**config.mk**
```make
export PLATFORM = asap7
export DESIGN_NAME = mul_div_unit
export DESIGN_NICKNAME = d
export VERILOG_FILES = /design/src/rtl/mul_div_unit_pkg.sv /design/src/rtl/mul_div_unit_div_core.sv /design/src/rtl/mul_div_unit.sv
export SDC_FILE = /design/constraint.sdc
export NUM_CORES = 1
export LEC_CHECK = 0
export ABC_AREA = 1
export BUFFER_PORTS_ARGS = -buffer_cell BUFx2_ASAP7_75t_R
export CAP_MARGIN = 20
export CORE_ASPECT_RATIO = 1.75
export CORE_MARGIN = 1
export CORE_UTILIZATION = 50
export CORNER = BC
export DETAILED_ROUTE_END_ITERATION = 10
export GPL_TIMING_DRIVEN = 0
export MAX_ROUTING_LAYER = M5
export PLACE_DENSITY = 0.72
export SLEW_MARGIN = 25
export SYNTH_ARGS = -nofsm -noshare
export SYNTH_HDL_FRONTEND = slang
export SYNTH_SLANG_ARGS = --single-unit
```
**constraint.sdc**
```tcl
# times in ps, capacitances in fF
create_clock -name clk -period 430 [get_ports clk]
set_input_delay 64.5 -clock clk [delete_from_list [all_inputs] [get_ports clk]]
set_output_delay 64.5 -clock clk [all_outputs]
set_load 3 [all_outputs]
```
**src/rtl/mul_div_unit_pkg.sv**
```systemverilog
// -----------------------------------------------------------------------------
// mul_div_unit_pkg
//   Shared ISA definitions for the multiply/divide unit: SPECIAL-opcode funct
//   codes that address HI/LO, the MDU FSM state encoding, and small decode
//   helpers used by the unit and its testbench.
// -----------------------------------------------------------------------------
package mul_div_unit_pkg;

  // SPECIAL-opcode funct field values handled by the MDU.
  localparam logic [5:0] FUN_MTHI  = 6'h11;
  localparam logic [5:0] FUN_MTLO  = 6'h13;
  localparam logic [5:0] FUN_MULT  = 6'h18;
  localparam logic [5:0] FUN_MULTU = 6'h19;
  localparam logic [5:0] FUN_DIV   = 6'h1A;
  localparam logic [5:0] FUN_DIVU  = 6'h1B;

  typedef enum logic [1:0] {
    IDLE = 2'd0,
    CALC = 2'd1,
    FIX  = 2'd2
  } mdu_state_e;

  function automatic logic is_mult(input logic [5:0] funct);
    return (funct == FUN_MULT) || (funct == FUN_MULTU);
  endfunction

  function automatic logic is_div(input logic [5:0] funct);
    return (funct == FUN_DIV) || (funct == FUN_DIVU);
  endfunction

  // Signed variants work on magnitudes and need a sign fix afterwards.
  function automatic logic is_signed_op(input logic [5:0] funct);
    return (funct == FUN_MULT) || (funct == FUN_DIV);
  endfunction

endpackage

```
**src/rtl/mul_div_unit_div_core.sv**
```systemverilog
// -----------------------------------------------------------------------------
// div_core
//   Unsigned restoring divider, one quotient bit per step.
//   clk, reset            : clock, synchronous active-high reset
//   load                  : capture dividend/divisor, clear remainder
//   step                  : perform one shift/subtract/restore iteration
//   dividend, divisor     : unsigned operands (magnitudes)
//   quotient, remainder   : valid after WIDTH steps following a load
// The quotient register doubles as the dividend shift register: each step the
// top dividend bit moves into the remainder and a quotient bit enters at LSB.
// -----------------------------------------------------------------------------
module div_core #(
  parameter int WIDTH = 32
) (
  input  logic             clk,
  input  logic             reset,
  input  logic             load,
  input  logic             step,
  input  logic [WIDTH-1:0] dividend,
  input  logic [WIDTH-1:0] divisor,
  output logic [WIDTH-1:0] quotient,
  output logic [WIDTH-1:0] remainder
);

  logic [WIDTH-1:0] dvsr;
  logic [WIDTH:0]   shifted;
  logic [WIDTH-1:0] diff;
  logic             ge;

  // NOTE: always_comb assigns every output on every path, so no latch is inferred.
  always_comb begin
    shifted = {remainder, quotient[WIDTH-1]};
    ge      = (shifted >= {1'b0, dvsr});
    // When ge holds, shifted - dvsr < dvsr, so the low WIDTH bits are exact.
    diff    = shifted[WIDTH-1:0] - dvsr;
  end

  // NOTE: sequential state uses non-blocking assignments so every register
  // samples pre-edge values, independent of statement order.
  always_ff @(posedge clk) begin
    if (reset) begin
      quotient  <= '0;
      remainder <= '0;
      dvsr      <= '0;
    end else if (load) begin
      quotient  <= dividend;
      remainder <= '0;
      dvsr      <= divisor;
    end else if (step) begin
      quotient  <= {quotient[WIDTH-2:0], ge};
      remainder <= ge ? diff : shifted[WIDTH-1:0];
    end
  end

endmodule

```
**src/rtl/mul_div_unit.sv**
```systemverilog
// -----------------------------------------------------------------------------
// mul_div_unit
//   MIPS-style multiply/divide unit with architectural HI/LO registers.
//   clk    : rising-edge clock          reset : synchronous, active-high
//   start  : request, sampled in IDLE   funct : FUN_MULT/MULTU/DIV/DIVU/MTHI/MTLO
//   a, b   : rs (dividend), rt (divisor)
//   busy   : multi-cycle operation in progress
//   done   : one-cycle pulse, hi/lo just took a new result
//   hi, lo : HI/LO registers
// Iterative ops: operands latched at start edge k, WIDTH iterations in CALC,
// sign fix in FIX, result committed to hi/lo with done at edge k+WIDTH+2.
// busy/done are registered one edge behind the FSM state.
// Build option: MDU_FAST_MULT_EN -- MULT/MULTU use a single-cycle multiplier,
// committing at edge k+1 with busy never raised. Division stays iterative.
// -----------------------------------------------------------------------------
module mul_div_unit
  import mul_div_unit_pkg::*;
#(
  parameter int WIDTH = 32
) (
  input  logic             clk,
  input  logic             reset,
  input  logic             start,
  input  logic [5:0]       funct,
  input  logic [WIDTH-1:0] a,
  input  logic [WIDTH-1:0] b,
  output logic             busy,
  output logic             done,
  output logic [WIDTH-1:0] hi,
  output logic [WIDTH-1:0] lo
);

  localparam int CNT_W = $clog2(WIDTH);

  mdu_state_e       state;
  logic [CNT_W-1:0] cnt;
  logic             op_div;
  logic             neg_q;     // quotient/product must be negated
  logic             neg_r;     // remainder must be negated
  logic             b_zero;
  logic [WIDTH-1:0] a_raw;     // original dividend, returned as hi on /0
  logic [WIDTH-1:0] res_hi;
  logic [WIDTH-1:0] res_lo;
  logic             pending;   // res_* waits for commit on the next edge

  logic             sgn;
  logic [WIDTH-1:0] a_mag;
  logic [WIDTH-1:0] b_mag;
  logic [WIDTH-1:0] quo;
  logic [WIDTH-1:0] rem;

  always_comb begin
    sgn   = is_signed_op(funct);
    a_mag = (sgn && a[WIDTH-1]) ? -a : a;
    b_mag = (sgn && b[WIDTH-1]) ? -b : b;
  end

`ifdef MDU_FAST_MULT_EN
  logic [2*WIDTH-1:0] mag_prod;
  always_comb mag_prod = {{WIDTH{1'b0}}, a_mag} * {{WIDTH{1'b0}}, b_mag};
`else
  // Shift-add multiply: prod_lo starts as the multiplier and is shifted out
  // LSB-first while partial sums accumulate into prod_hi.
  logic [WIDTH-1:0] mcand;
  logic [WIDTH-1:0] prod_hi;
  logic [WIDTH-1:0] prod_lo;
  logic [WIDTH:0]   mult_sum;
  always_comb mult_sum = {1'b0, prod_hi} + (prod_lo[0] ? {1'b0, mcand} : '0);
`endif

  div_core #(.WIDTH(WIDTH)) u_div_core (
    .clk       (clk),
    .reset     (reset),
    .load      ((state == IDLE) && start && is_div(funct)),
    .step      ((state == CALC) && op_div),
    .dividend  (a_mag),
    .divisor   (b_mag),
    .quotient  (quo),
    .remainder (rem)
  );

  always_ff @(posedge clk) begin
    if (reset) begin
      // NOTE: datapath registers are reset too, so an aborted operation leaves
      // no stale accumulator contents behind.
      state   <= IDLE;
      cnt     <= '0;
      op_div  <= 1'b0;
      neg_q   <= 1'b0;
      neg_r   <= 1'b0;
      b_zero  <= 1'b0;
      a_raw   <= '0;
      res_hi  <= '0;
      res_lo  <= '0;
      pending <= 1'b0;
      busy    <= 1'b0;
      done    <= 1'b0;
      hi      <= '0;
      lo      <= '0;
`ifndef MDU_FAST_MULT_EN
      mcand   <= '0;
      prod_hi <= '0;
      prod_lo <= '0;
`endif
    end else begin
      busy    <= (state != IDLE);
      done    <= pending;
      pending <= 1'b0;
      if (pending) begin
        hi <= res_hi;
        lo <= res_lo;
      end

      case (state)
        IDLE: begin
          if (start) begin
            // A move issued on the commit edge is the younger write and wins.
            if (funct == FUN_MTHI) begin
              hi <= a;
            end else if (funct == FUN_MTLO) begin
              lo <= a;
            end else if (is_mult(funct)) begin
`ifdef MDU_FAST_MULT_EN
              {res_hi, res_lo} <= (sgn && (a[WIDTH-1] ^ b[WIDTH-1])) ? -mag_prod : mag_prod;
              pending          <= 1'b1;
`else
              state   <= CALC;
              cnt     <= '0;
              op_div  <= 1'b0;
              neg_q   <= sgn && (a[WIDTH-1] ^ b[WIDTH-1]);
              mcand   <= b_mag;
              prod_hi <= '0;
              prod_lo <= a_mag;
`endif
            end else if (is_div(funct)) begin
              state  <= CALC;
              cnt    <= '0;
              op_div <= 1'b1;
              neg_q  <= sgn && (a[WIDTH-1] ^ b[WIDTH-1]);
              neg_r  <= sgn && a[WIDTH-1];
              b_zero <= (b == '0);
              a_raw  <= a;
            end
          end
        end

        CALC: begin
`ifndef MDU_FAST_MULT_EN
          if (!op_div) begin
            {prod_hi, prod_lo} <= {mult_sum, prod_lo[WIDTH-1:1]};
          end
`endif
          cnt <= cnt + CNT_W'(1);
          if (cnt == CNT_W'(WIDTH - 1)) begin
            state <= FIX;
          end
        end

        FIX: begin
          if (op_div) begin
            if (b_zero) begin
              res_lo <= '1;
              res_hi <= a_raw;
            end else begin
              // Negating the magnitude quotient truncates toward zero; the
              // most-negative / -1 case wraps back to the dividend itself.
              res_lo <= neg_q ? -quo : quo;
              res_hi <= neg_r ? -rem : rem;
            end
          end else begin
`ifndef MDU_FAST_MULT_EN
            {res_hi, res_lo} <= neg_q ? -{prod_hi, prod_lo} : {prod_hi, prod_lo};
`endif
          end
          pending <= 1'b1;
          state   <= IDLE;
        end

        default: state <= IDLE;
      endcase
    end
  end

endmodule

```
## Word-level counts from Yosys, hierarchy flattened

Index checks and enable logic that the tools add are counted.

| word-level totals | value |
|---|---|
| register bits | 366 |
| output and inout bits | 66 |
| logic and storage cells | 123 |
| input bits | 73 |

| operators by class | value |
|---|---|
| reduce and logical (&&, ||, !) cells | 22 |
| muxes and demuxes | 52 |
| add/subtract/negate cells | 8 |
| equal/unequal tests | 16 |
| order comparisons | 1 |
| bitwise gates (word level) | 4 |

Operators by type and width:

| cell | count |
|---|---|
| $mux W32 | 31 |
| $neg A32 Y32 | 4 |
| $pmux W32 S2 | 2 |
| $mux W64 | 1 |
| $neg A64 Y64 | 1 |
| $eq A6 B5 Y1 const B | 6 |
| $add A32 B32 Y33 | 1 |
| $ge A33 B32 Y1 | 1 |
| $logic_not A32 Y1 | 1 |
| $sub A32 B32 Y32 | 1 |
| $mux W5 | 5 |
| $reduce_and A5 Y1 | 4 |
| $mux W2 | 6 |
| $reduce_and A6 Y1 | 2 |
| $pmux W5 S2 | 1 |
| $ne A2 B2 Y1 const B | 4 |
| $reduce_bool A2 Y1 | 4 |
| $logic_and A1 B1 Y1 | 6 |
| $add A5 B1 Y5 const B | 1 |
| $eq A5 B5 Y1 const B | 1 |
| $mux W1 | 5 |
| $ne A2 B1 Y1 const B | 2 |
| $pmux W2 S2 | 1 |
| $logic_or A1 B1 Y1 | 3 |
| 7 further kinds | 9 |

## Logic depth before layout (Yosys ltp)

Gate-level depths: netlist (run 1).

| logic depth | value |
|---|---|
| depth in word-level cells | 9 |
| mapped depth | 17 |
| depth with buffers taken out | 15 |

## Cells and area by module

Synthesis (run 1) repeated with hierarchy kept, for this count alone.

| unflattened totals | value |
|---|---|
| cells, all modules | 4069 |
| area, all modules | 462.769 um^2 |

Modules (own cells, without submodules):

| module | area each (um^2) | cells an instance | instances | seq. area each (um^2) |
|---|---|---|---|---|
| mul_div_unit | 339.335 | 3018 | 1 | 78.732 |
| div_core | 123.434 | 1051 | 1 | 27.994 |

## Least setup slack after synthesis (run 1)

OpenSTA, ideal clock, no wires.

| timing | value |
|---|---|
| path kind | input to register |
| start point | input port funct[2] |
| end point | register mcand[5] |
| library setup time | 15.2 ps |
| data arrival time | 248.1 ps |
| setup slack | 166.7 ps |
| data required time | 414.8 ps |
| buffers on the path | 1 |
| stages | 8 |
| cell sequence | INVx1 -> AND4x1 -> AND3x1 -> INVx1 -> BUFx2 -> NOR2x1 -> XOR2x2 -> OA211x2 |

| between the ends | value |
|---|---|
| cells in the longest elaborated chain, start to end | 4 |
| elaborated cells between the ends (all ways) | 12 |
| those cells by class | eq/ne: 5; mux: 1; bitwise: 2; reduce/logical: 4 |

RTL lines:

| what | line | RTL |
|---|---|---|
| from (decl) | mul_div_unit.sv:24 | `input logic [5:0] funct,` |
| $eq A6 B5 Y1 (on tied branches) | mul_div_unit_pkg.sv:24, mul_div_unit_pkg.sv:33 |  |
| $logic_or A1 B1 Y1 | mul_div_unit_pkg.sv:33 | `return (funct == FUN_MULT) \|\| (funct == FUN_DIV);` |
| $logic_and A1 B1 Y1 | mul_div_unit.sv:55 | `b_mag = (sgn && b[WIDTH-1]) ? -b : b;` |
| $mux W32 | mul_div_unit.sv:55 |  |
| to (signal assigned) | mul_div_unit.sv:131 | `mcand <= b_mag;` |
| to (decl) | mul_div_unit.sv:64 | `logic [WIDTH-1:0] mcand;` |

Parallel ways exist; a longest one is shown, timed or not.
A chain may end at the register's enable or synchronous reset.

## Final worst setup path (run 1)

| timing | value |
|---|---|
| start point | register u_div_core.dvsr[23] |
| end point | register u_div_core.remainder[30] |

| between the ends | value |
|---|---|
| cells in the longest elaborated chain, start to end | 2 |
| elaborated cells between the ends (all ways) | 3 |
| those cells by class | add/sub: 1; order compare: 1; mux: 1 |

RTL lines:

| what | line | RTL |
|---|---|---|
| from (decl) | mul_div_unit_div_core.sv:25 | `logic [WIDTH-1:0] dvsr;` |
| from (signal assigned) | mul_div_unit_div_core.sv:48 | `dvsr <= divisor;` |
| $sub A32 B32 Y32 / $ge A33 B32 Y1 (equally long branches) | mul_div_unit_div_core.sv:35, mul_div_unit_div_core.sv:33 |  |
| $mux W32 * | mul_div_unit_div_core.sv:51 | `remainder <= ge ? diff : shifted[WIDTH-1:0];` |
| to (signal assigned) | mul_div_unit_div_core.sv:51 |  |
| to (decl) | mul_div_unit_div_core.sv:22 | `output logic [WIDTH-1:0] remainder` |

Mark *: on every way between the ends. The rest lies on a longest branch, timed or not.

==> results of run 1 <==
stage by stage:
stage	std cells	total power, uW
5_1_grt	4392	2790
4_1_cts	4392	2745
3_3_place_gp	4357	1807
6_report	4392	2758
3_5_place_dp	4357	1809
2_1_floorplan	3931	1708
layer usage:
layer,vias up,share of wire,GRT usage
M7,-,0,-
M2,19565,0.29,0.2875
M4,335,0.067,0.01552
M1,13171,-,-
M3,2120,0.57,0.4024
M5,0,0.076,0.07830
M6,0,0,-
cells by family after synthesis:
family | count (synthesis) | share of synthesized area
and+or+nand+nor | 1144 | 0.2451
xor gates and xnor gates | 205 | 0.07397
adders and majority gates | 2 | 0.0007524
buffers and inverters | 811 | 0.09798
AOI/OAI and AO/OA | 1403 | 0.3427
DFF | 366 | 0.2395
synth_stat cells, types with 5 or more instances:
cell type,instances,area [um^2]
XOR2x2_ASAP7_75t_R,168,26.94
OR3x1_ASAP7_75t_R,8,0.6998
AO22x1_ASAP7_75t_R,66,8.661
AOI22x1_ASAP7_75t_R,5,0.7290
NAND2x2_ASAP7_75t_R,17,2.479
AOI221x1_ASAP7_75t_R,15,3.062
OAI21x1_ASAP7_75t_R,237,27.64
DFFHQNx1_ASAP7_75t_R,366,106.7
NOR3x1_ASAP7_75t_R,26,4.170
AO32x1_ASAP7_75t_R,23,2.683
XNOR2x2_ASAP7_75t_R,31,4.972
OR2x2_ASAP7_75t_R,15,1.312
INVx1_ASAP7_75t_R,576,25.19
AND3x1_ASAP7_75t_R,76,6.648
NOR2x2_ASAP7_75t_R,25,3.645
BUFx2_ASAP7_75t_R,189,13.78
AND4x1_ASAP7_75t_R,41,4.184
BUFx3_ASAP7_75t_R,19,1.662
OAI22x1_ASAP7_75t_R,18,2.624
AND2x2_ASAP7_75t_R,149,13.03
BUFx6f_ASAP7_75t_R,7,1.021
AOI21x1_ASAP7_75t_R,428,49.92
XNOR2x1_ASAP7_75t_R,5,0.8748
NOR2x1_ASAP7_75t_R,304,26.59
NAND3x1_ASAP7_75t_R,49,7.859
INVx2_ASAP7_75t_R,13,0.7582
NAND2x1_ASAP7_75t_R,413,36.13
OA21x2_ASAP7_75t_R,214,21.84
OA211x2_ASAP7_75t_R,12,1.400
AO21x1_ASAP7_75t_R,380,33.24
OR4x1_ASAP7_75t_R,11,1.123
repair_timing:
action                                 CTS  global route
resized for setup                        0             0
hold buffers                             1             0
setup buffers                            0             0
endpoints found under the hold margin    1             0
worst reg2reg max path: cells and delay by family (launching register included):
kind                   cells  stage delay (ps)
AND/OR/NAND/NOR            7              133
XOR/XNOR                   1               41
buffers and inverters      1               31
flip-flops                 1               58
AO/OA/AOI/OAI              3               29
cell usage in the layout (no fill, tap or decap), types with 16 or more instances in the layout:
cell type	Yosys	final
INVx1_ASAP7_75t_R	576	576
AOI21x1_ASAP7_75t_R	428	428
NAND2x1_ASAP7_75t_R	413	413
AO21x1_ASAP7_75t_R	380	380
DFFHQNx1_ASAP7_75t_R	366	366
BUFx2_ASAP7_75t_R	189	329
NOR2x1_ASAP7_75t_R	304	304
OAI21x1_ASAP7_75t_R	237	237
OA21x2_ASAP7_75t_R	214	214
XOR2x2_ASAP7_75t_R	168	168
AND2x2_ASAP7_75t_R	149	149
AND3x1_ASAP7_75t_R	76	76
AO22x1_ASAP7_75t_R	66	66
NAND3x1_ASAP7_75t_R	49	49
AND4x1_ASAP7_75t_R	41	41
XNOR2x2_ASAP7_75t_R	31	31
NOR3x1_ASAP7_75t_R	26	26
NOR2x2_ASAP7_75t_R	25	25
AO32x1_ASAP7_75t_R	23	23
BUFx3_ASAP7_75t_R	19	19
OAI22x1_ASAP7_75t_R	18	18
NAND2x2_ASAP7_75t_R	17	17
BUFx16f_ASAP7_75t_R	0	16
how the worst min path moves through the flow:
stage	start	end	slack [ps]	cells past startpoint
floorplan	a_raw[15]	a_raw[15]	34	1
global placement	a_raw[15]	a_raw[15]	35	1
detailed placement	a_raw[15]	a_raw[15]	36	1
CTS	a[17]	a_raw[17]	0.05	2
global route	a[17]	a_raw[17]	1	2
finish	a[18]	a_raw[18]	4	2
power breakdown:
part           total, uW  internal (uW)  leakage (uW)  switching (uW)
clock                991            482       0.00775             509
sequential          1300           1290        0.0604            10.2
combinational        465            169         0.269             296
total               2760           1940         0.337             815
registers in the layout, summed over array words and instances (netlist names), 2 cells and up:
name,flops
a_raw,32
hi,32
lo,32
mcand,32
prod_hi,32
prod_lo,32
res_hi,32
res_lo,32
u_div_core.dvsr,32
u_div_core.quotient,32
u_div_core.remainder,32
cnt,5
state,2
layout make-up:
type,instances,share of cell area
clock inverter,7,0.003023
inverter,589,0.05491
tap,290,0.01789
sequential,366,0.2258
timing repair buffer,137,0.02113
buffer,222,0.03748
clock buffer,27,0.01508
multi-input combinational,2754,0.6247
==> run summary, run 1 <==
Result of the run: completed
Family of cells with the greatest summed delay on the critical path: simple AND/OR/NAND/NOR gates
Setup Crit Path Kind: flip-flop to flip-flop
Antenna Diode Count: 0
Filler cell count: 5018
Final Max Slew Viols: 0
Worst voltage drop across the vdd grid: 3.435 mV
Area of the mapped netlist: 445.7 um^2
CP Data Arrival Time: 365 ps
Number of cell rows: 145
Critical path origin: u_div_core.dvsr[23]
Count of buffers inserted at the top-level ports: 136
Final setup violation count: 0
Unrepaired setup endpoints after global routing: no
Synthesis-stage register bit count: 366
M4 routed wirelength: 951 um
First-pass iteration count of the detailed router: 5
Capturing instance or port of the critical path: u_div_core.remainder[30]
Clock root buffer: BUFx8_ASAP7_75t_R
Fin crit share: 0.7110
Seq. cell area: 106.7 um^2
Worst slew slack as a fraction of its limit: 0.6964
Number of global-route vias before repair: 30993
Worst endpoint required time: 490 ps
Vert. Die Dim: 41.49 um
Critical Path, Cell by Cell: XOR2x2, NOR2x1, NAND2x1, NOR2x2, NAND2x2, AOI21x1, OAI21x1, NAND2x1, BUFx4f, NAND2x1, NAND2x1, AOI21x1
Initial core utilization: 0.5055
Slew @ Worst Pin: 97.14 ps
Synth cell types: 44
Layout-stage area growth over the synthesis result: 6.059%
Hold violation count in the final report: 0
Source of the worst register-to-register timing path: u_div_core.dvsr[23]
Leakage: 0.3372 uW
Pre-CTS WS: 99.03 ps
Total Routing Usage GR: 0.2130
Top flip-flop cell by instance count after synthesis: DFFHQNx1_ASAP7_75t_R
Slowest cell on the critical path: DFFHQNx1_ASAP7_75t_R
Largest fanout on the critical path: 10
Reg clk slew, reported paths: 17 ps
Endpoint of the lowest-slack register-to-register path: u_div_core.remainder[30]
Area occupied by multi-input gates: 295.3 um^2
Number of nets in the layout: 4163
First-pass GRT wire length: 19840 um
Post-DP HPWL: 12180 um
Syn. warnings: 1
CP Buf/Inv Count: 1
Final Instance Area: 472.7 um^2
Period minus WS final: 305.7 ps
Number of remaining DRC errors: 0
Routed via count divided by cell count: 8.013
Portion of the post-synthesis area used by sequential elements: 0.2395
Number of clock sinks: 366
Fin Setup TNS: 0 ps
Most numerous cell on the critical path: NAND2x1_ASAP7_75t_R
Min-Delay Path Class: primary input to flip-flop
Drt first-iter violations: 567
Critical Path Source Type: flip-flop
Routability congestion estimate from global placement: 0.8020
Depth of the critical timing path with buffers and inverters included: 12
Number of primary I/O pins: 139
Detailed-routing wirelength on M2: 4154 um
Power density over the cells: 5835 nW/um^2
Number of buffers added by the clock tree synthesis step: 19
H-tree Lvls: 1
Utilization of the core after routing: 0.5362
Worst setup EP type: flip-flop
Total via count after detailed routing: 35191
Die Wd: 24.57 um
Worst reg-to-reg setup slack: 124 ps
Worst hold margin: 4.328 ps
Biggest cell delay along the critical path: 58 ps
Setup ws final: 124.3 ps
Reg2Reg Depth: 12
Total overflow reported by the global router: 0
Floorplan core area: 881.6 um^2
Area post-placement: 464.0 um^2
Share of cells above drive strength 1: 0.2540
Pin count of the biggest net entering global routing: 28
TritonCTS clock tree: done
Final clock skew: 9.215 ps
Gate count of the mapped netlist: 3931
Max clock buf depth: 3
Routed wl M3: 8046 um
Wire length per cell: 3.242 um
Die area: 1019 um^2
Remaining number of nets flagged by the antenna check after routing: 0
Maximum frequency from static timing analysis: 3271 MHz
Avg Cell Area, Syn: 0.1134 um^2
Maxcap violations: 0
Synthesized netlist net count: 4005
Routed wire length: 14240 um
Asr flop ratio synth: 0
Clock latency at the later pin of the worst-skew pair: 74 ps
Note: power is estimated with default switching activity, not from simulation.
==> run 2: changes to the inputs <==
--- a/config.mk
+++ b/config.mk
@@ -5,7 +5,7 @@
 export SDC_FILE = /design/constraint.sdc
 export NUM_CORES = 1
 export LEC_CHECK = 0
-export ABC_AREA = 1
+export ABC_AREA = 0
 export BUFFER_PORTS_ARGS = -buffer_cell BUFx2_ASAP7_75t_R
 export CAP_MARGIN = 20
 export CORE_ASPECT_RATIO = 1.75
==> constraint.sdc (replaced) <==
# times in ps, capacitances in fF
create_clock -name clk -period 300 [get_ports clk]
set_input_delay 45 -clock clk [delete_from_list [all_inputs] [get_ports clk]]
set_output_delay 45 -clock clk [all_outputs]
set_load 3 [all_outputs]
==> run summary, run 2 <==
Result of the run: complete, but fails checks (was completed)
Violated checks: negative setup slack
Max clock buf depth: 3 (unchanged)
Synthesized netlist net count: 3341 (was 4005)
Final Non-Filler Cells: 3800 (was 4392)
Utilization of the core after routing: 0.5527 (was 0.5362)
Die Wd: 23.49 um (was 24.57 um)
Synth cell types: 44 (unchanged)
Routed wl M3: 7807 um (was 8046 um)
Power density over the cells: 9000 nW/um^2 (was 5835 nW/um^2)
Top cell type's share of synthesized area: 0.2641 (was 0.2395)
Source of the worst register-to-register timing path: prod_lo[0] (was u_div_core.dvsr[23])
Unrepaired setup endpoints after global routing: yes (was no)
Synthesis-stage register bit count: 366 (unchanged)
Number of buffers added by the clock tree synthesis step: 19 (unchanged)
Clock root buffer: BUFx8_ASAP7_75t_R (unchanged)
Asr flop ratio synth: 0 (unchanged)
Leading cell type in the layout, fill and taps excluded: BUFx2_ASAP7_75t_R (was INVx1_ASAP7_75t_R)
Reg2Reg Depth: 11 (was 12)
Number of remaining DRC errors: 0 (unchanged)
End point of the most critical hold path: lo[2] (was a_raw[18])
Final setup violation count: 10 (was 0)
Highest signal layer in the routed design: M5 (unchanged)
First-pass iteration count of the detailed router: 5 (unchanged)
Final Max Slew Viols: 0 (unchanged)
Fin crit share: 1.025 (was 0.7110)
Number of global-route vias before repair: 29335 (was 30993)
Worst slew slack as a fraction of its limit: 0.6996 (was 0.6964)
Portion of the post-synthesis area used by sequential elements: 0.2641 (was 0.2395)
Routed via count divided by cell count: 8.956 (was 8.013)
Top flip-flop cell by instance count after synthesis: DFFHQNx1_ASAP7_75t_R (unchanged)
Slew @ Worst Pin: 96.12 ps (was 97.14 ps)
Number of nets in the layout: 3586 (was 4163)
Avg Cell Area, Syn: 0.1237 um^2 (was 0.1134 um^2)
Pin count of the biggest net entering global routing: 28 (unchanged)
Wire length per cell: 3.688 um (was 3.242 um)
CP Data Arrival Time: 363 ps (was 365 ps)
Total via count after detailed routing: 34034 (was 35191)
Worst reg-to-reg setup slack: -7 ps (was 124 ps)
TritonCTS clock tree: done (unchanged)
Die area: 930.3 um^2 (was 1019 um^2)
H-tree Lvls: 1 (unchanged)
Leading cell types in the layout, fill and taps excluded: 380 x BUFx2_ASAP7_75t_R, 345 x DFFHQNx1_ASAP7_75t_R, 251 x XNOR2x2_ASAP7_75t_R (was 576 x INVx1_ASAP7_75t_R, 428 x AOI21x1_ASAP7_75t_R, 413 x NAND2x1_ASAP7_75t_R)
Gate count of the mapped netlist: 3267 (was 3931)
Worst voltage drop across the vdd grid: 9.403 mV (was 3.435 mV)
Total instance count after detailed placement: 3678 (was 4357)
Worst endpoint required time: 356 ps (was 490 ps)
Fin Setup TNS: -24.49 ps (was 0 ps)
Routability congestion estimate from global placement: 0.7712 (was 0.8020)
Setup ws final: -7.359 ps (was 124.3 ps)
Maxcap violations: 0 (unchanged)
Min-Delay Path Class: primary input to flip-flop (unchanged)
Share of cells above drive strength 1: 0.4847 (was 0.2540)
Setup Crit Path Kind: flip-flop to flip-flop (unchanged)
Count of buffers inserted at the top-level ports: 135 (was 136)
Filler cell count: 4383 (was 5018)
Layout-stage area growth over the synthesis result: 9.263% (was 6.059%)
Seq. cell area: 107.0 um^2 (was 106.7 um^2)
Post-DP HPWL: 11230 um (was 12180 um)
Syn. warnings: 1 (unchanged)
Largest fanout on the critical path: 10 (unchanged)
Total overflow reported by the global router: 0 (unchanged)
Most numerous cell in the Yosys netlist: DFFHQNx1_ASAP7_75t_R (was INVx1_ASAP7_75t_R)
Cell type with the largest total area after synthesis: DFFHQNx1_ASAP7_75t_R (unchanged)
Endpoint of the lowest-slack register-to-register path: prod_hi[26] (was u_div_core.remainder[30])
Number of primary I/O pins: 139 (unchanged)
Leakage: 0.3466 uW (was 0.3372 uW)
Total Routing Usage GR: 0.2250 (was 0.2130)
Start point of the worst min-delay path: a[2] (was a[18])
Area occupied by multi-input gates: 268.0 um^2 (was 295.3 um^2)
First-pass GRT wire length: 19190 um (was 19840 um)
Pre-CTS WS: -43.28 ps (was 99.03 ps)
Period minus WS final: 307.4 ps (was 305.7 ps)
Reg clk slew, reported paths: 20 ps (was 17 ps)
Area contributors post-synth: DFFHQNx1_ASAP7_75t_R 26%, XNOR2x2_ASAP7_75t_R 10%, OA211x2_ASAP7_75t_R 7.0% (was DFFHQNx1_ASAP7_75t_R 24%, AOI21x1_ASAP7_75t_R 11%, NAND2x1_ASAP7_75t_R 8.1%)
Clock latency at the later pin of the worst-skew pair: 73 ps (was 74 ps)
Final clock skew: 8.373 ps (was 9.215 ps)
Area of the mapped netlist: 404.1 um^2 (was 445.7 um^2)
Routed wire length: 14010 um (was 14240 um)
Critical Path Source Type: flip-flop (unchanged)
Antenna Diode Count: 0 (unchanged)
Remaining number of nets flagged by the antenna check after routing: 0 (unchanged)
Number of clock sinks: 366 (unchanged)
Instance count along the most critical hold path: 3 (was 2)
Vert. Die Dim: 39.61 um (was 41.49 um)
Hold violation count in the final report: 0 (unchanged)
Initial core utilization: 0.5058 (was 0.5055)
Worst setup EP type: flip-flop (unchanged)
M4 routed wirelength: 1165 um (was 951 um)
Number of cell rows: 138 (was 145)
Maximum frequency from static timing analysis: 3254 MHz (was 3271 MHz)
Floorplan core area: 798.8 um^2 (was 881.6 um^2)
Drt first-iter violations: 735 (was 567)
Detailed-routing wirelength on M2: 3787 um (was 4154 um)
Top cell types by occurrence after synthesis: 366 x DFFHQNx1_ASAP7_75t_R, 252 x AO21x1_ASAP7_75t_R, 251 x XNOR2x2_ASAP7_75t_R (was 576 x INVx1_ASAP7_75t_R, 428 x AOI21x1_ASAP7_75t_R, 413 x NAND2x1_ASAP7_75t_R)
-- run 2: cell types whose count changed after synthesis, moves of 110 or more --
cell                 delta
AO21x1_ASAP7_75t_R    -128
AOI21x1_ASAP7_75t_R   -377
INVx1_ASAP7_75t_R     -360
NAND2x1_ASAP7_75t_R   -195
NOR2x1_ASAP7_75t_R    -175
OA211x2_ASAP7_75t_R   +232
OAI21x1_ASAP7_75t_R   -210
OR3x1_ASAP7_75t_R     +110
XNOR2x2_ASAP7_75t_R   +220
XOR2x2_ASAP7_75t_R    -120
-- run 2: metal layers --
layer,vias up,GRT usage
M1,12048,-
M2,18788,0.2926
M3,2633,0.4219
M4,565,0.01967
M5,0,0.09494
M6,0,-
M7,-,-
-- run 2: logic make-up (layout without fill, tap and decap cells) --
group,Yosys count,after routing,share of synthesized area
and+or+nand+nor,1061,1061,0.2400
buffers and inverters,493,750,0.07552
xor gates and xnor gates,303,303,0.1204
AOI/OAI and AO/OA,1016,1016,0.2906
adders and majority gates,28,28,0.009274
DFF,366,366,0.2641
-- run 2: timing repair --
| item | in CTS | in global routing |
|---|---|---|
| cloned | 2 | 0 |
| endpoints found under the hold margin | 9 | 0 |
| pin swaps | 14 | 30 |
| gates resized for setup | 53 | 37 |
| setup buffers | 28 | 52 |
| hold buffers | 7 | 0 |
| setup endpoints to repair | 65 | 40 |
-- run 2: cell type report --
class | instances | share of cell area
inverter | 216 | 0.02160
multi-input combinational | 2408 | 0.6070
buffer | 277 | 0.05099
clock inverter | 6 | 0.002345
clock buffer | 27 | 0.01770
tap | 276 | 0.01823
timing repair buffer | 224 | 0.03970
sequential | 366 | 0.2424
-- run 2: power breakdown --
| part | switching (uW) | internal [uW] |
|---|---|---|
| registers | 16.4 | 1850 |
| logic | 346 | 283 |
| clock network | 716 | 759 |
| total | 1080 | 2890 |
-- run 2: worst max-delay path, stage by stage (launching register included) --
cell and delay (ps):
DFFHQNx1_ASAP7_75t_R 48, BUFx6f_ASAP7_75t_R 23, BUFx12f_ASAP7_75t_R 16, BUFx4f_ASAP7_75t_R 19
BUFx6f_ASAP7_75t_R 20, AO21x1_ASAP7_75t_R 20, AO32x1_ASAP7_75t_R 30, OR5x1_ASAP7_75t_R 38
AO21x1_ASAP7_75t_R 20, AO22x1_ASAP7_75t_R 21, XOR2x2_ASAP7_75t_R 20, OAI22x1_ASAP7_75t_R 10
-- run 2: worst max path at each step --
stage	from	slack (ps)	endpoint	cells after the start
detailed placement	a[4]	-43	prod_lo[31]	10
floorplan	b[4]	0.8	u_div_core.dvsr[23]	10
CTS	prod_lo[0]	-2	prod_hi[26]	11
global placement	a[3]	-43	prod_lo[31]	10
global route	prod_lo[0]	-12	prod_hi[26]	11
finish	prod_lo[0]	-7	prod_hi[26]	11
-- run 2: stage by stage --
stage          power [uW]  hold slack (ps)  instance area [um^2]
2_1_floorplan        2355            39.40                 404.1
3_3_place_gp         2494            41.77                 421.9
3_5_place_dp         2495            41.51                 421.9
4_1_cts              3934            1.138                 435.4
5_1_grt              4012            1.226                 441.5
6_report             3973            4.065                 441.5
==> run 3: changes to the inputs <==
--- a/config.mk
+++ b/config.mk
@@ -9,7 +9,7 @@
 export BUFFER_PORTS_ARGS = -buffer_cell BUFx2_ASAP7_75t_R
 export CAP_MARGIN = 20
 export CORE_ASPECT_RATIO = 1.75
-export CORE_MARGIN = 1
+export CORE_MARGIN = 1.2
 export CORE_UTILIZATION = 50
 export CORNER = BC
 export DETAILED_ROUTE_END_ITERATION = 10
==> run summary, run 3 (same netlist as run 2, synthesis figures left out) <==
Result of the run: complete, but fails checks (unchanged)
Violated checks: negative setup slack (unchanged)
First-pass GRT wire length: 19160 um (was 19190 um)
Initial core utilization: 0.5058 (unchanged)
Leakage: 0.3453 uW (was 0.3466 uW)
Min-Delay Path Class: primary input to flip-flop (unchanged)
Number of remaining DRC errors: 0 (unchanged)
Vert. Die Dim: 40.01 um (was 39.61 um)
Start point of the worst min-delay path: a[26] (was a[2])
Unrepaired setup endpoints after global routing: yes (unchanged)
Setup Crit Path Kind: flip-flop to flip-flop (unchanged)
Final Non-Filler Cells: 3798 (was 3800)
Die area: 955.7 um^2 (was 930.3 um^2)
Count of buffers inserted at the top-level ports: 135 (unchanged)
Antenna Diode Count: 0 (unchanged)
Number of global-route vias before repair: 29118 (was 29335)
Layout-stage area growth over the synthesis result: 8.927% (was 9.263%)
Number of cell rows: 138 (unchanged)
Share of cells above drive strength 1: 0.4855 (was 0.4847)
Power density over the cells: 8741 nW/um^2 (was 9000 nW/um^2)
Hold violation count in the final report: 0 (unchanged)
Maxcap violations: 0 (unchanged)
Worst endpoint required time: 357 ps (was 356 ps)
Reg clk slew, reported paths: 20 ps (about the same)
Number of clock sinks: 366 (unchanged)
Pin count of the biggest net entering global routing: 28 (unchanged)
TritonCTS clock tree: done (unchanged)
Total Power: 3847 uW (was 3973 uW)
Total Routing Usage GR: 0.2189 (was 0.2250)
Wire length per cell: 3.695 um (was 3.688 um)
Area post-placement: 421.9 um^2 (unchanged)
Number of primary I/O pins: 139 (unchanged)
Leading cell type in the layout, fill and taps excluded: BUFx2_ASAP7_75t_R (unchanged)
Instance count along the most critical hold path: 2 (was 3)
Total instance count after detailed placement: 3678 (unchanged)
Worst slew slack as a fraction of its limit: 0.6607 (was 0.6996)
Worst reg-to-reg setup slack: -8 ps (was -7 ps)
Final Max Slew Viols: 0 (unchanged)
Clock root buffer: BUFx8_ASAP7_75t_R (unchanged)
Post-DP HPWL: 11240 um (was 11230 um)
Pre-CTS WS: -44.88 ps (was -43.28 ps)
Largest fanout on the critical path: 10 (unchanged)
Slew @ Worst Pin: 108.6 ps (was 96.12 ps)
Total overflow reported by the global router: 0 (unchanged)
Maximum frequency from static timing analysis: 3243 MHz (was 3254 MHz)
First-pass iteration count of the detailed router: 5 (unchanged)
Total via count after detailed routing: 33988 (was 34034)
Remaining number of nets flagged by the antenna check after routing: 0 (unchanged)
Period minus WS final: 308.3 ps (was 307.4 ps)
Routed wire length: 14030 um (was 14010 um)
Leading cell types in the layout, fill and taps excluded: 380 x BUFx2_ASAP7_75t_R, 340 x DFFHQNx1_ASAP7_75t_R, 251 x XNOR2x2_ASAP7_75t_R (was 380 x BUFx2_ASAP7_75t_R, 345 x DFFHQNx1_ASAP7_75t_R, 251 x XNOR2x2_ASAP7_75t_R)
Number of nets in the layout: 3584 (was 3586)
Final setup violation count: 12 (was 10)
Final Instance Area: 440.1 um^2 (was 441.5 um^2)
Floorplan core area: 798.8 um^2 (unchanged)
Routed via count divided by cell count: 8.949 (was 8.956)
H-tree Lvls: 1 (unchanged)
Routability congestion estimate from global placement: 0.7767 (was 0.7712)
Final clock skew: 7.774 ps (was 8.373 ps)
Worst setup EP type: flip-flop (unchanged)
Drt first-iter violations: 826 (was 735)
Die Wd: 23.89 um (was 23.49 um)
End point of the most critical hold path: a_raw[26] (was lo[2])
Reg2Reg Depth: 11 (unchanged)
Critical Path Source Type: flip-flop (unchanged)
Filler cell count: 4356 (was 4383)
Fin Setup TNS: -29.72 ps (was -24.49 ps)
Fin crit share: 1.028 (was 1.025)
Setup ws final: -8.314 ps (was -7.359 ps)
Max clock buf depth: 3 (unchanged)
Clock latency at the later pin of the worst-skew pair: 73 ps (about the same)
CP Data Arrival Time: 365 ps (was 363 ps)
Source of the worst register-to-register timing path: prod_lo[0] (unchanged)
Number of buffers added by the clock tree synthesis step: 19 (unchanged)
Endpoint of the lowest-slack register-to-register path: prod_hi[26] (unchanged)
Worst voltage drop across the vdd grid: 7.349 mV (was 9.403 mV)
==> run 3: routing by layer <==
layer  global-route usage  up-vias  wire length, um
M4                0.02113      487             1248
M2                 0.2882    18771             3756
M5                0.08027        0             1095
M6                      -        0                0
M7                      -        -                0
M3                 0.4129     2685             7932
M1                      -    12045                -
==> run 3: timing repair <==
item	in CTS	in global routing
hold endpoints to repair	8	0
pin swaps	19	32
setup buffers	31	49
hold buffers	6	0
gates cloned	2	0
resized for setup	58	28
setup endpoints to repair	67	41
==> run 3: report_power, final <==
group | leakage (uW) | switching, uW | internal [uW]
logic | 0.276 | 343 | 271
clock network | 0.00732 | 712 | 652
registers | 0.0616 | 16.4 | 1850
==> run 3: cell type report <==
cell class | count | area (um^2) | share of cell area
Clock inverter | 8 | 1.225 | 0.002783
Timing Repair Buffer | 223 | 17.51 | 0.03979
Sequential cell | 366 | 107.1 | 0.2434
Buffer | 276 | 22.16 | 0.05035
Multi-Input combinational cell | 2408 | 267.8 | 0.6085
Clock buffer | 25 | 6.751 | 0.01534
Inverter | 216 | 9.506 | 0.02160
Tap cell | 276 | 8.048 | 0.01829
==> run 3: critical path, cell delays in order, from the launching register on <==
cell and delay (ps):
DFFHQNx1_ASAP7_75t_R 48, BUFx6f_ASAP7_75t_R 23, BUFx12f_ASAP7_75t_R 16, BUFx3_ASAP7_75t_R 20, OR5x1_ASAP7_75t_R 31, OAI22x1_ASAP7_75t_R 15, AOI211x1_ASAP7_75t_R 25, OR5x1_ASAP7_75t_R 39
AO21x1_ASAP7_75t_R 21, AO22x1_ASAP7_75t_R 21, XOR2x2_ASAP7_75t_R 20, OAI22x1_ASAP7_75t_R 10
==> run 3: worst max-delay path by stage <==
stage	from	end	slack [ps]	depth (start not counted)
final	prod_lo[0]	prod_hi[26]	-8	11
after detailed placement	a[3]	prod_lo[31]	-45	10
after global placement	a[3]	prod_lo[31]	-43	10
after global routing	prod_lo[0]	prod_hi[26]	-12	11
after floorplan	b[4]	u_div_core.dvsr[23]	0.8	10
after CTS	prod_lo[0]	prod_hi[26]	-3	11
==> run 3: through the flow <==
stage	utilization	hold slack, ps
global placement	0.5282	41.79
CTS	0.5442	0.6413
detailed placement	0.5282	41.93
finish	0.5510	5.124
floorplan	-	39.40
global route	0.5510	1.437
